**config.mk**
```make
export PLATFORM = asap7
export DESIGN_NAME = flag_branch_unit
export DESIGN_NICKNAME = d
export VERILOG_FILES = /design/src/rtl/flag_branch_unit_pkg.sv /design/src/rtl/flag_branch_unit_cond_eval.sv /design/src/rtl/flag_branch_unit.sv
export SDC_FILE = /design/constraint.sdc
export NUM_CORES = 1
export LEC_CHECK = 0
export ABC_AREA = 1
export BUFFER_PORTS_ARGS = -buffer_cell BUFx2_ASAP7_75t_R
export CORE_MARGIN = 1.5
export CORE_UTILIZATION = 46
export CORNER = WC
export DETAILED_ROUTE_END_ITERATION = 10
export GPL_ROUTABILITY_DRIVEN = 0
export PLACE_DENSITY = 0.7
export SLEW_MARGIN = 20
export SYNTH_ARGS = -nofsm -noshare
export SYNTH_HDL_FRONTEND = slang
export SYNTH_HIERARCHICAL = 1
export SYNTH_MINIMUM_KEEP_SIZE = 0
export SYNTH_SLANG_ARGS = --single-unit
```
**constraint.sdc**
```tcl
# times in ps, capacitances in fF
create_clock -name clk -period 520 [get_ports clk]
set_input_delay 78 -clock clk [delete_from_list [all_inputs] [get_ports clk]]
set_output_delay 78 -clock clk [all_outputs]
set_load 1 [all_outputs]
```
**src/rtl/flag_branch_unit_pkg.sv**
```systemverilog
// Shared definitions for the flag register and branch-condition logic.
package flag_pkg;

    localparam int unsigned FLAG_W = 3;

    // Bit positions inside the packed {Z,N,V} flag vector
    localparam int unsigned FLAG_Z = 2;
    localparam int unsigned FLAG_N = 1;
    localparam int unsigned FLAG_V = 0;

    typedef logic [FLAG_W-1:0] flag_t;

    localparam int unsigned COND_W = 3;

    localparam logic [COND_W-1:0] COND_NEQ    = 3'b000;
    localparam logic [COND_W-1:0] COND_EQ     = 3'b001;
    localparam logic [COND_W-1:0] COND_GT     = 3'b010;
    localparam logic [COND_W-1:0] COND_LT     = 3'b011;
    localparam logic [COND_W-1:0] COND_GTE    = 3'b100;
    localparam logic [COND_W-1:0] COND_LTE    = 3'b101;
    localparam logic [COND_W-1:0] COND_OVFL   = 3'b110;
    localparam logic [COND_W-1:0] COND_UNCOND = 3'b111;

endpackage

```
**src/rtl/flag_branch_unit_cond_eval.sv**
```systemverilog
// Combinational condition-code evaluator over a {Z,N,V} flag vector.
module cond_eval
    import flag_pkg::*;
(
    input  flag_t             flags,
    input  logic [COND_W-1:0] cond,
    output logic              taken_c
);

    logic w_z;
    logic w_n;
    logic w_v;

    assign w_z = flags[FLAG_Z];
    assign w_n = flags[FLAG_N];
    assign w_v = flags[FLAG_V];

    always_comb begin
        taken_c = 1'b0;
        case (cond)
            COND_NEQ:    taken_c = ~w_z;
            COND_EQ:     taken_c = w_z;
            COND_GT:     taken_c = ~w_z & ~w_n;
            COND_LT:     taken_c = w_n;
            COND_GTE:    taken_c = w_z | ~w_n;
            COND_LTE:    taken_c = w_z | w_n;
            COND_OVFL:   taken_c = w_v;
            COND_UNCOND: taken_c = 1'b1;
            default:     taken_c = 1'b0;
        endcase
    end

endmodule

```
**src/rtl/flag_branch_unit.sv**
```systemverilog
// Architectural Z/N/V flag register with same-cycle forwarding into branch resolution.
module flag_branch_unit
    import flag_pkg::*;
#(
    parameter int unsigned PC_W  = 16,
    parameter int unsigned OFF_W = 9
) (
    input  logic              clk,
    input  logic              rst,
    input  logic              ex_valid,
    input  logic              ex_zr,
    input  logic              ex_neg,
    input  logic              ex_ov,
    input  logic              ex_set_z,
    input  logic              ex_set_n,
    input  logic              ex_set_v,
    input  logic              br_valid,
    input  logic [COND_W-1:0] br_cond,
    input  logic [PC_W-1:0]   br_pc_plus1,
    input  logic [OFF_W-1:0]  br_offset,
    input  logic              stall,
    input  logic              flush,
    output flag_t             flags_q,
    output logic              br_resolved,
    output logic              br_taken,
    output logic [PC_W-1:0]   br_target,
    output logic [PC_W-1:0]   taken_cnt
);

    flag_t             r_flags;
    logic              r_resolved;
    logic              r_taken;
    logic [PC_W-1:0]   r_target;
    logic [PC_W-1:0]   r_taken_cnt;

    flag_t             w_flags_next;
    logic              w_cond_taken;
    logic [PC_W-1:0]   w_offset_sext;
    logic [PC_W-1:0]   w_target;
    logic              w_cnt_sat;

    // Forwarded flags: what the register will hold after this edge
    always_comb begin
        w_flags_next         = r_flags;
        if (ex_valid && ex_set_z) w_flags_next[FLAG_Z] = ex_zr;
        if (ex_valid && ex_set_n) w_flags_next[FLAG_N] = ex_neg;
        if (ex_valid && ex_set_v) w_flags_next[FLAG_V] = ex_ov;
    end

    cond_eval u_cond_eval (
        .flags   (w_flags_next),
        .cond    (br_cond),
        .taken_c (w_cond_taken)
    );

    // Target wraps modulo 2^PC_W; no saturation here
    assign w_offset_sext = {{(PC_W-OFF_W){br_offset[OFF_W-1]}}, br_offset};
    assign w_target      = br_pc_plus1 + w_offset_sext;
    assign w_cnt_sat     = (r_taken_cnt == {PC_W{1'b1}});

    always_ff @(posedge clk) begin
        if (rst) begin
            r_flags     <= '0;
            r_resolved  <= 1'b0;
            r_taken     <= 1'b0;
            r_target    <= '0;
            r_taken_cnt <= '0;
        end else if (flush) begin
            r_resolved  <= 1'b0;
            r_taken     <= 1'b0;
            r_target    <= '0;
        end else if (stall) begin
            // Drop the pulse so a held branch is not reported twice
            r_resolved  <= 1'b0;
        end else begin
            r_flags     <= w_flags_next;
            r_resolved  <= br_valid;
            r_taken     <= br_valid & w_cond_taken;
            if (br_valid) begin
                r_target <= w_target;
            end
            if (br_valid && w_cond_taken && !w_cnt_sat) begin
                r_taken_cnt <= r_taken_cnt + PC_W'(1);
            end
        end
    end

    assign flags_q     = r_flags;
    assign br_resolved = r_resolved;
    assign br_taken    = r_taken;
    assign br_target   = r_target;
    assign taken_cnt   = r_taken_cnt;

endmodule

```
After elaboration in Yosys (flattened, before gate mapping)
Cells that the tools add are included.
Operators by class
  add/sub/neg operators: 2
  eq/ne operators: 8
  multiplexer cells: 4
  bitwise gates (word level): 8
  reduce and logical (&&, ||, !) cells: 12
Operators by type and width (count)
  adder 16 x 1 -> 16 bit, second input constant: 1
  adder 16 bit: 1
  == test 16 bit, second input constant: 1
  == test 3 bit, second input constant: 4
  case mux 1 bit (8 select lines): 1
  == test 3 x 2 -> 1 bit, second input constant: 2
  logical AND 1 bit: 5
  NOT 1 bit: 4
  AND reduction 2 bit: 2
  == test 3 x 1 -> 1 bit, second input constant: 1
  zero test 3 bit: 1
  two-way mux 1 bit: 3
  AND reduction 3 bit: 1
  OR reduction 3 bit: 1
  bitwise AND 1 bit: 2
  OR 1 bit: 2
  OR reduction 2 bit: 1
  zero test 1 bit: 1
Storage, ports and cells
  flip-flop bits (word level): 37
  input bits: 40
  word-level logic and storage cells: 39

Depth between registers and ports, before layout
Gate-level depths: netlist of the first run.
  word-level depth: 8
  depth in mapped cells: 14

Cells and area by module
The synthesis of the first run kept the hierarchy.
By module, submodules not included
  flag_branch_unit: times used 1, cells each 389, area an instance 44.615 um^2
  cond_eval: times used 1, cells each 14, area an instance 1.531 um^2

Least setup slack after synthesis of the first run
Ideal clock, no wire load.
  path kind: input -> register
  from: input ex_valid
  to: register r_taken_cnt[3], in the netlist taken_cnt[3]
  setup time: 28.5 ps
  arrival: 465.6 ps
  data required time: 491.5 ps
  setup slack: 25.9 ps
  cell stages on the path: 14
  cell sequence: AND2x2 -> NOR2x1 -> AO21x1 -> NOR2x1 -> NAND2x1 -> NAND2x1 -> NOR2x1 -> NAND2x2 -> NAND2x1 -> OR2x2 -> AOI21x1 -> BUFx6f -> AND2x2 -> OA21x2
On the way
  word-level cells in the longest chain between the ends: 8
Ends and longest elaborated chain
  from (decl): RTL line flag_branch_unit.sv:10  | input logic ex_valid,
  logical AND 1 bit *: RTL line flag_branch_unit.sv:46  | if (ex_valid && ex_set_n) w_flags_next[FLAG_N] = ex_neg;
  two-way mux 1 bit *: RTL line flag_branch_unit.sv:46
  named net w_flags_next[1]: RTL line flag_branch_unit.sv:36  | flag_t w_flags_next;
  NOT 1 bit: RTL line flag_branch_unit_cond_eval.sv:23, flag_branch_unit_cond_eval.sv:25
  OR 1 bit or bitwise AND 1 bit (tied branches): RTL line flag_branch_unit_cond_eval.sv:25, flag_branch_unit_cond_eval.sv:23
  case mux 1 bit (8 select lines) *: RTL line flag_branch_unit_cond_eval.sv:20  | case (cond)
  named net w_cond_taken: RTL line flag_branch_unit.sv:37  | logic w_cond_taken;
  logical AND 1 bit * (2 in a row): RTL line flag_branch_unit.sv:82  | if (br_valid && w_cond_taken && !w_cnt_sat) begin
  AND reduction 3 bit (no source line) *
  to (signal assigned): RTL line flag_branch_unit.sv:83  | r_taken_cnt <= r_taken_cnt + PC_W'(1);
  to (decl): RTL line flag_branch_unit.sv:34  | logic [PC_W-1:0] r_taken_cnt;
The timed path passes the listed nets; every way through them passes the cells marked *.
A chain may end at the register's enable or synchronous reset.

Final worst setup path of the first run
  from: register r_flags[2], in the netlist flags_q[2]
  to: register r_taken_cnt[4], in the netlist taken_cnt[4]
On the way
  word-level cells in the longest chain between the ends: 7
Ends and longest elaborated chain
  from (decl): RTL line flag_branch_unit.sv:30  | flag_t r_flags;
  from (signal assigned): RTL line flag_branch_unit.sv:76  | r_flags <= w_flags_next;
  two-way mux 1 bit *: RTL line flag_branch_unit.sv:45  | if (ex_valid && ex_set_z) w_flags_next[FLAG_Z] = ex_zr;
  named net w_flags_next[2]: RTL line flag_branch_unit.sv:36
  NOT 1 bit: RTL line flag_branch_unit_cond_eval.sv:21, flag_branch_unit_cond_eval.sv:23
  bitwise AND 1 bit: RTL line flag_branch_unit_cond_eval.sv:23  | COND_GT: taken_c = ~w_z & ~w_n;
  case mux 1 bit (8 select lines) *: RTL line flag_branch_unit_cond_eval.sv:20
  named net w_cond_taken: RTL line flag_branch_unit.sv:37
  logical AND 1 bit * (2 in a row): RTL line flag_branch_unit.sv:82
  AND reduction 3 bit (no source line) *
Marks and branches as above.

==> impl_metrics.py, run 1 <==
metrics = {
    "yosys": {
        "syn-cell-area_um2": 46.1,
        "yosysSeqAreaShare_pct": 23.4,
        "synth_ff_type": "DFFHQNx1",
        "synthesis.nets": 444,
        "yosysMostFrequentCell": "INVx1",
        "ys_types": 32,
        "synth_top_area_share_pct": 23.4,
        "ys_top_cells_by_count": "63 x INVx1, 48 x AOI21x1, 47 x NOR2x1",
        "synth_cells": 403,
        "ys_ff_latch": 37,
        "synthTopCellsByArea": "DFFHQNx1 23%, AOI21x1 12%, NOR2x1 8.9%",
        "ys_warn_count": 33,
        "async_flop_share_pct": 0,
        "yosys.area.top_type": "DFFHQNx1",
        "syn_avg_cell_area_um2": 0.115,
    },
    "global_routing": {
        "grt_start_max_net_pins": 26,
        "overflow": 0,
        "grt_pass1_wl_um": 1430,
        "grtUsageTotal_pct": 6.36,
        "first_global_vias": 3241,
    },
    "outcome": {
        "status": "completed",
    },
    "critical_path": {
        "critPathKind": "flop to flop",
        "path_delay_family": "compound AO/OA/AOI/OAI gates",
        "critPathBufInv": 2,
        "cp-end-kind": "flop",
        "worstPathMaxFanout": 7,
        "ff2ff_path_depth": 12,
        "r2r_start": "flags_q[2]",
        "cp.required_ps": 578,
        "cp_slowest_cell": "DFFHQNx1",
        "cp_cell_sequence": "NOR2x1, AO21x1, BUFx2, AOI21x1, OAI21x1, NAND2x2, NAND2x1, OR2x2, AOI21x1, BUFx6f, AND2x2, OA21x2",
        "regToRegSetupSlack_ps": 23,
        "r2r-end": "taken_cnt[4]",
        "worst_path_largest_cell_delay_ps": 93,
        "cp.arrival_ps": 555,
        "startpoint_type": "flop",
        "path_common_cell": "AOI21x1",
    },
    "timing": {
        "fmax_mhz": 2010,
        "finalSetupViolations": 0,
        "drv_slew": 0,
        "skew_ps": 7.53,
        "fin_crit_ps": 497,
        "fin_crit_sh_pct": 95.5,
        "grt_setup_unrepaired": "false",
        "hold_viol": 0,
        "worst_slack_ps": 23.2,
        "slew-limit-headroom_pct": 43.5,
        "worstMarginPinSlew_ps": 181,
        "tns_ps": 0,
        "whs_ps": 33.6,
    },
    "place": {
        "dp_worst_setup_slack_ps": -21.1,
        "portBuffers": 76,
        "dpl.hpwl_um": 745,
        "placed_cells": 549,
        "place_area_um2": 53.5,
    },
    "power_and_ir_drop": {
        "p_per_area_mw_per_mm2": 2970,
        "p_int_mw": 0.106,
        "clkPwrFrac_pct": 20.1,
        "p_sw_mw": 0.0536,
        "p_seq_share_pct": 42.9,
        "peakVddDrop_v": 0.00103,
        "pwr-share-comb_pct": 37.0,
        "swShare_pct": 33.4,
        "power_mw": 0.160,
        "p_leak_nw": 643,
    },
    "final_layout": {
        "instances_no_fill": 557,
        "multiInputGateArea_um2": 31.0,
        "final_core_util_pct": 55.7,
        "fill_cells": 584,
        "drive_above_1_share_pct": 38.6,
        "area_growth_pct": 17.2,
        "design_area_um2": 54.1,
        "antenna-diode-count": 0,
        "seq_area_um2": 10.8,
        "finalNetCount": 526,
    },
    "hold_path": {
        "min_path_type": "input port to flop",
        "min_to": "taken_cnt[7]",
        "whs_path_depth": 2,
        "worst_hold_startpoint": "rst",
    },
    "die": {
        "io_pins": 77,
        "rows": 36,
        "dieArea_um2": 169,
        "start_util_pct": 47.5,
        "fp.dieW_um": 13.0,
        "fp.coreArea_um2": 97.1,
        "die_h_um": 13.0,
    },
    "route": {
        "viasPerCell": 5.88,
        "drtPass1Iterations": 3,
        "drt-total-wl_um": 865,
        "wl_m4_um": 61,
        "drt-initial-drc-count": 41,
        "m3_length_um": 408,
        "drc": 0,
        "drtAntennaViolNets": 0,
        "wl_m2_um": 363,
        "vias": 3273,
        "routedWlPerCell_um": 1.55,
    },
    "cts": {
        "insertion_delay_ps": 78,
        "cts_tree": "built",
        "clkSlewWorstSetupHoldPaths_ps": 49,
        "htree_levels": 2,
        "cts_sinks": 37,
        "cts_buffer_depth": 2,
        "cts_made_buffers": 5,
        "cts-root-buf": "BUFx2",
    },
    "flow_run": {
        "drv_cap": 0,
    },
}
worst max-delay path by stage:
stage	from	to	slack (ps)	cells past startpoint
after detailed placement	ex_valid	taken_cnt[4]	-21	14
final	flags_q[2]	taken_cnt[4]	23	12
after CTS	flags_q[2]	taken_cnt[4]	20	12
after global placement	ex_valid	taken_cnt[4]	-16	15
after global routing	flags_q[1]	taken_cnt[4]	1	13
after floorplan	ex_valid	taken_cnt[3]	26	14
metal layers:
metal / global-route usage (%) / share of wire (%)
M7: 0 / 0
M4: 1.81 / 7.1
M3: 12.5 / 47
M5: 2.01 / 3.6
M6: 0 / 0
M2: 14.6 / 42
power groups by stage:
| stage | combinational, mW | sequential [mW] | clock, mW |
|---|---|---|---|
| floorplan | 0.0468 | 0.0717 | 0 |
| global placement | 0.0591 | 0.0718 | 0 |
| detailed placement | 0.0595 | 0.0718 | 0 |
| CTS | 0.0597 | 0.0689 | 0.0331 |
| global route | 0.0626 | 0.0690 | 0.0351 |
| finish | 0.0593 | 0.0689 | 0.0323 |
flip-flops by register name (all words and copies together), names as in the netlist:
register,count
br_taken,1
taken_cnt,16
br_target,16
flags_q,3
br_resolved,1
what timing repair did:
action | CTS | global route
setup buffers | 0 | 0
resized for setup | 0 | 0
endpoints found under the hold margin | 0 | 0
setup endpoints to repair | 0 | 3
hold buffers | 0 | 0
area by class of cell:
type,instances,area share [%]
clock buffer,7,1.02
inverter,70,5.93
multi-input combinational,284,57.3
sequential,37,20.0
tap,72,3.88
timing repair buffer,87,11.9
cells in the final DEF (no fill, tap or decap), drive strengths merged:
cell type | netlist | routed
BUF | 12 | 94
AOI21 | 48 | 48
INV | 70 | 70
OAI21 | 27 | 27
OA21 | 24 | 24
NOR3 | 2 | 2
OA211 | 2 | 2
XOR2 | 20 | 20
NAND2 | 47 | 47
AO31 | 1 | 1
OR3 | 2 | 2
FA | 1 | 1
NAND3 | 3 | 3
AND2 | 15 | 15
AND4 | 2 | 2
OR2 | 4 | 4
XNOR2 | 13 | 13
AND3 | 5 | 5
DFFHQN | 37 | 37
AO21 | 18 | 18
NOR2 | 50 | 50
logic make-up after synthesis:
| family | synth area share, % |
|---|---|
| AOI/OAI and AO/OA | 28.7 |
| DFF | 23.4 |
| buffers and inverters | 9.45 |
| adders and majority gates | 0.442 |
| and+or+nand+nor | 26.5 |
| xor gates and xnor gates | 11.5 |
No activity file was read; power rests on OpenSTA's default activity.
==> run 2, diff against run 1 <==
--- a/config.mk
+++ b/config.mk
@@ -6,13 +6,12 @@
 export NUM_CORES = 1
 export LEC_CHECK = 0
 export ABC_AREA = 1
-export BUFFER_PORTS_ARGS = -buffer_cell BUFx2_ASAP7_75t_R
 export CORE_MARGIN = 1.5
 export CORE_UTILIZATION = 46
 export CORNER = WC
 export DETAILED_ROUTE_END_ITERATION = 10
+export DONT_BUFFER_PORTS = 1
 export GPL_ROUTABILITY_DRIVEN = 0
-export PLACE_DENSITY = 0.7
 export SLEW_MARGIN = 20
 export SYNTH_ARGS = -nofsm -noshare
 export SYNTH_HDL_FRONTEND = slang
==> run 2 against run 1 <==
Sequential cell count stayed put; critical path type unchanged; non-clock buffer count is 79 lower; largest power group unchanged; clock skew is 1.8 ps higher; sequential share of layout area increased by 2.3 points; fmax increased by 0.70%; die area unchanged.
==> impl_metrics.py, run 2 (synthesis gave the netlist of run 1 again) <==
metrics = {
    "route": {
        "drc": 0,
        "vias": 2957,
        "drt-initial-drc-count": 23,
        "drt-total-wl_um": 841,
        "drtAntennaViolNets": 0,
        "routedWlPerCell_um": 1.76,
        "viasPerCell": 6.17,
        "drtPass1Iterations": 3,
    },
    "final_layout": {
        "layout_commonest_cell": "INVx1",
        "fill_cells": 546,
        "area_growth_pct": 5.24,
        "antenna-diode-count": 0,
        "finalNetCount": 447,
        "most-common-layout-cells": "63 x INVx1, 48 x AOI21x1, 47 x NOR2x1",
        "drive_above_1_share_pct": 27.0,
    },
    "outcome": {
        "status": "completed",
    },
    "cts": {
        "clkSlewWorstSetupHoldPaths_ps": 55,
        "cts_made_buffers": 5,
        "cts-root-buf": "BUFx2",
        "htree_levels": 2,
        "cts_sinks": 37,
        "cts_tree": "built",
        "insertion_delay_ps": 81,
        "cts_buffer_depth": 2,
    },
    "power_and_ir_drop": {
        "power_mw": 0.157,
        "p_per_area_mw_per_mm2": 3230,
        "peakVddDrop_v": 0.00136,
        "p_leak_nw": 534,
    },
    "global_routing": {
        "first_global_vias": 2944,
        "grt_start_max_net_pins": 26,
        "overflow": 0,
        "grt_pass1_wl_um": 1360,
        "grtUsageTotal_pct": 6.26,
    },
    "timing": {
        "drv_slew": 0,
        "tns_ps": 0,
        "hold_viol": 0,
        "finalSetupViolations": 0,
        "worstMarginPinSlew_ps": 175,
        "skew_ps": 9.33,
        "fin_crit_ps": 493,
        "whs_ps": 16.0,
        "fmax_mhz": 2030,
        "fin_crit_sh_pct": 94.9,
        "grt_setup_unrepaired": "false",
        "slew-limit-headroom_pct": 45.3,
    },
    "critical_path": {
        "r2r_start": "flags_q[1]",
        "r2r-end": "taken_cnt[6]",
        "regToRegSetupSlack_ps": 27,
        "worstPathMaxFanout": 10,
        "ff2ff_path_depth": 13,
        "cp_cell_sequence": "NOR2x1, AO21x2, NOR2x1, NAND2x1, NAND2x1, NOR2x1, NAND2x2, NAND2x1, OR2x2, AOI21x1, BUFx6f, AND2x2, OA21x2",
        "cp_slowest_cell": "DFFHQNx1",
        "cp.required_ps": 581,
        "critPathKind": "flop to flop",
        "cp-end-kind": "flop",
        "worst_path_largest_cell_delay_ps": 94,
        "startpoint_type": "flop",
        "cp.arrival_ps": 554,
    },
    "die": {
        "start_util_pct": 47.5,
        "fp.coreArea_um2": 97.1,
        "die_h_um": 13.0,
        "rows": 36,
        "fp.dieW_um": 13.0,
        "dieArea_um2": 169,
        "io_pins": 77,
    },
    "hold_path": {
        "whs_path_depth": 3,
        "min_to": "br_target[9]",
        "worst_hold_startpoint": "br_valid",
        "min_path_type": "input port to flop",
    },
    "flow_run": {
        "drv_cap": 0,
    },
    "place": {
        "dpl.hpwl_um": 737,
        "portBuffers": 0,
    },
}
[run 2: critical path, delay by kind of cell, from the launching register on]
kind                   cells  cell delay [ps]
AO/OA/AOI/OAI              3              117
buffers and inverters      1               45
flip-flops                 1               94
AND/OR/NAND/NOR            9              216
[run 2: how the worst max path moves through the flow]
stage                          start            to  cells after the start
after floorplan             ex_valid  taken_cnt[3]                     14
after global placement      ex_valid  taken_cnt[3]                     14
after detailed placement    ex_valid  taken_cnt[3]                     14
after CTS                 flags_q[1]  taken_cnt[4]                     13
after global routing      flags_q[1]  taken_cnt[4]                     13
final                     flags_q[1]  taken_cnt[6]                     13
[run 2: final cells by class]
class,instances,area (um2),area share [%]
Sequential cell,37,10.8,22.2
Multi-Input combinational cell,284,31.0,63.9
Timing Repair Buffer,8,0.744,1.53
Inverter,70,3.21,6.60
Tap cell,72,2.10,4.32
Clock inverter,2,0.146,0.300
Clock buffer,6,0.569,1.17
[run 2: timing repair]
item / 4_1_cts / 5_1_grt
endpoints found under the hold margin: 7 / 1
setup endpoints to repair: 0 / 2
hold buffers: 1 / 1
resized for setup: 0 / 1
setup buffers: 0 / 1
[run 2: metrics by stage]
stage / area (um2) / instances / utilization, % / setup WS [ps]
2_1_floorplan: 46.1 / 403 / - / 25.9
3_3_place_gp: 47.6 / 468 / 49.0 / 8.81
3_5_place_dp: 47.6 / 468 / 49.0 / 5.63
4_1_cts: 48.4 / 477 / 49.8 / 17.8
5_1_grt: 48.6 / 479 / 50.0 / 4.79
6_report: 48.6 / 479 / 50.0 / 26.7
[run 2: metal layers]
layer / wire (um) / GRT usage, %
M2: 302 / 12.7
M3: 400 / 12.9
M4: 85 / 2.48
M5: 53 / 2.33
M6: 0 / 0
M7: 0 / 0
[run 2: report_power, final]
part	switching (mW)	internal, mW
combinational	0.0269	0.0222
sequential	0.000873	0.0679
clock	0.0233	0.0154
total	0.0511	0.105
==> run 3, diff against run 2 <==
--- a/config.mk
+++ b/config.mk
@@ -5,7 +5,7 @@
 export SDC_FILE = /design/constraint.sdc
 export NUM_CORES = 1
 export LEC_CHECK = 0
-export ABC_AREA = 1
+export ABC_AREA = 0
 export CORE_MARGIN = 1.5
 export CORE_UTILIZATION = 46
 export CORNER = WC
==> run 3 against run 2 <==
The flow now finishes with violations (negative setup slack); final cell count decreased by 11%; fmax decreased by 13%; total power decreased by 6.0%; register-to-register slack got worse by 77 ps; clock-buffer cell count unchanged; critical path type unchanged; largest cell class unchanged; largest power group unchanged.
==> impl_metrics.py, run 3 <==
metrics = {
    "global_routing": {
        "grt-busiest-layer": "M2",
        "grtUsageTotal_pct": 6.29,
        "overflow": 0,
        "use_m4_pct": 3.10,
        "m2_usage_pct": 13.4,
        "grt_use_m3_pct": 12.1,
        "grt_pass1_wl_um": 1270,
        "first_global_vias": 2728,
        "grt_start_max_net_pins": 25,
    },
    "timing": {
        "finalSetupViolations": 14,
        "slew-limit-headroom_pct": 45.2,
        "fmax_mhz": 1750,
        "tns_ps": -425,
        "worstMarginPinSlew_ps": 175,
        "skew_ps": 10.6,
        "whs_ps": 7.44,
        "fin_crit_ps": 570,
        "fin_crit_sh_pct": 110,
        "drv_slew": 0,
        "worst_slack_ps": -50.0,
        "hold_viol": 0,
        "grt_setup_unrepaired": "true",
    },
    "hold_path": {
        "worst_hold_startpoint": "rst",
        "min_path_type": "input port to flop",
        "min_to": "taken_cnt[7]",
        "whs_path_depth": 2,
    },
    "yosys": {
        "yosys.area.top_type": "DFFHQNx1",
        "synth_top_area_share_pct": 26.0,
        "synth_cells": 355,
        "yosysMostFrequentCell": "INVx1",
        "ys_types": 32,
        "synth_ff_type": "DFFHQNx1",
        "synthesis.nets": 396,
        "ys_warn_count": 33,
        "syn-cell-area_um2": 41.5,
        "yosysSeqAreaShare_pct": 26.0,
        "ys_ff_latch": 37,
        "syn_avg_cell_area_um2": 0.117,
        "ys_top_cells_by_count": "52 x INVx1, 37 x DFFHQNx1, 26 x BUFx2",
        "synthTopCellsByArea": "DFFHQNx1 26%, OA211x2 6.2%, XOR2x2 6.2%",
        "async_flop_share_pct": 0,
    },
    "critical_path": {
        "path_common_cell": "OR3x1",
        "cp.required_ps": 583,
        "r2r_start": "flags_q[1]",
        "path_delay_family": "simple AND/OR/NAND/NOR gates",
        "ff2ff_path_depth": 13,
        "regToRegSetupSlack_ps": -50,
        "critPathBufInv": 3,
        "worstPathMaxFanout": 4,
        "startpoint_type": "flop",
        "cp.arrival_ps": 633,
        "worst_path_largest_cell_delay_ps": 84,
        "r2r-end": "taken_cnt[13]",
        "critPathKind": "flop to flop",
        "cp_cell_sequence": "INVx1, AO21x1, INVx1, OR3x1, AND4x1, OA21x2, NAND2x1, OR3x1, OR4x1, BUFx2, OR3x1, NAND2x1, AND3x1",
        "cp_slowest_cell": "DFFHQNx1",
        "cp-end-kind": "flop",
    },
    "cts": {
        "clkSlewWorstSetupHoldPaths_ps": 63,
        "insertion_delay_ps": 83,
        "cts_made_buffers": 5,
        "cts_buffer_depth": 2,
        "cts-root-buf": "BUFx2",
        "cts_tree": "built",
        "htree_levels": 2,
        "cts_sinks": 37,
    },
    "power_and_ir_drop": {
        "pwr-share-comb_pct": 26.3,
        "p_seq_share_pct": 46.5,
        "p_per_area_mw_per_mm2": 3350,
        "clkPwrFrac_pct": 27.3,
        "p_int_mw": 0.107,
        "swShare_pct": 27.5,
        "p_leak_nw": 514,
        "power_mw": 0.148,
        "p_sw_mw": 0.0406,
        "peakVddDrop_v": 0.000977,
    },
    "place": {
        "dp_worst_setup_slack_ps": -64.0,
        "portBuffers": 0,
        "placed_cells": 410,
        "place_area_um2": 42.4,
        "dpl.hpwl_um": 651,
    },
    "outcome": {
        "status": "finished with violations",
        "violations": "negative setup slack",
    },
    "final_layout": {
        "most-common-layout-cells": "52 x INVx1, 37 x DFFHQNx1, 24 x AO21x1",
        "design_area_um2": 44.0,
        "antenna-diode-count": 0,
        "instances_no_fill": 424,
        "finalNetCount": 396,
        "area_growth_pct": 6.23,
        "layout_commonest_cell": "INVx1",
        "drive_above_1_share_pct": 41.0,
        "final_core_util_pct": 50.8,
    },
    "route": {
        "drt-total-wl_um": 814,
        "drtPass1Iterations": 2,
        "drtAntennaViolNets": 0,
        "routedWlPerCell_um": 1.92,
        "viasPerCell": 6.83,
        "drc": 0,
        "drt-initial-drc-count": 64,
        "vias": 2897,
    },
    "die": {
        "rows": 34,
        "io_pins": 77,
        "fp.dieW_um": 12.5,
        "fp.coreArea_um2": 86.8,
        "die_h_um": 12.5,
        "dieArea_um2": 156,
        "start_util_pct": 47.8,
    },
    "flow_run": {
        "drv_cap": 0,
    },
}
## run 3: repair_timing
item                       4_1_cts  5_1_grt
resized for setup                2        4
cloned                           0        0
pin swaps                        7        4
hold endpoints to repair         3        0
hold buffers                     2        0
setup buffers                    1        3
setup endpoints to repair       15       15
## run 3: worst max-delay path by stage
stage | end | from | cells past startpoint | slack [ps]
6_report | taken_cnt[13] | flags_q[1] | 13 | -50
4_1_cts | taken_cnt[13] | flags_q[1] | 13 | -48
2_1_floorplan | taken_cnt[11] | ex_neg | 13 | -70
5_1_grt | taken_cnt[15] | flags_q[1] | 12 | -66
3_5_place_dp | taken_cnt[13] | ex_neg | 13 | -64
3_3_place_gp | taken_cnt[13] | ex_neg | 13 | -59
## run 3: per-layer routing
layer	part of all wire, %	wire, um	vias up
M2	39	320	1514
M4	12	97	41
M6	0	0	0
M5	5.0	41	0
M1	-	-	1187
M7	0	0	-
M3	43	354	155
## run 3: power groups by stage
stage	registers (mW)	logic [mW]	clock network (mW)
2_1_floorplan	0.0714	0.0375	0
3_3_place_gp	0.0714	0.0382	0
3_5_place_dp	0.0714	0.0383	0
4_1_cts	0.0686	0.0389	0.0408
5_1_grt	0.0687	0.0409	0.0432
6_report	0.0686	0.0388	0.0402
## run 3: cells by family (layout without fill, tap and decap cells)
| kind of cell | after synthesis | in the layout | synth area share [%] |
|---|---|---|---|
| flops | 37 | 37 | 26.0 |
| buf+inv | 80 | 81 | 10.6 |
| xor+xnor | 31 | 31 | 12.0 |
| compound gates | 84 | 84 | 23.2 |
| fa+ha+maj | 7 | 7 | 2.39 |
| simple gates | 116 | 116 | 25.8 |
## run 3: worst register-to-register path, stage by stage (launching register included)
cell      delay (ps)
DFFHQNx1          84
INVx1             18
AO21x1            43
INVx1             24
OR3x1             26
AND4x1            43
OA21x2            34
NAND2x1           15
OR3x1             57
OR4x1             63
BUFx2             38
OR3x1             52
NAND2x1           19
AND3x1            38
## run 3: area by class of cell
cell class              count  area (um2)
clock buffers               6       0.569
clock inverters             2       0.394
fillers                   499        42.7
inverters                  53        2.33
multi-input cells         238        26.4
flip-flops and latches     37        10.8
well taps                  68        1.98
repair buffers             20        1.56
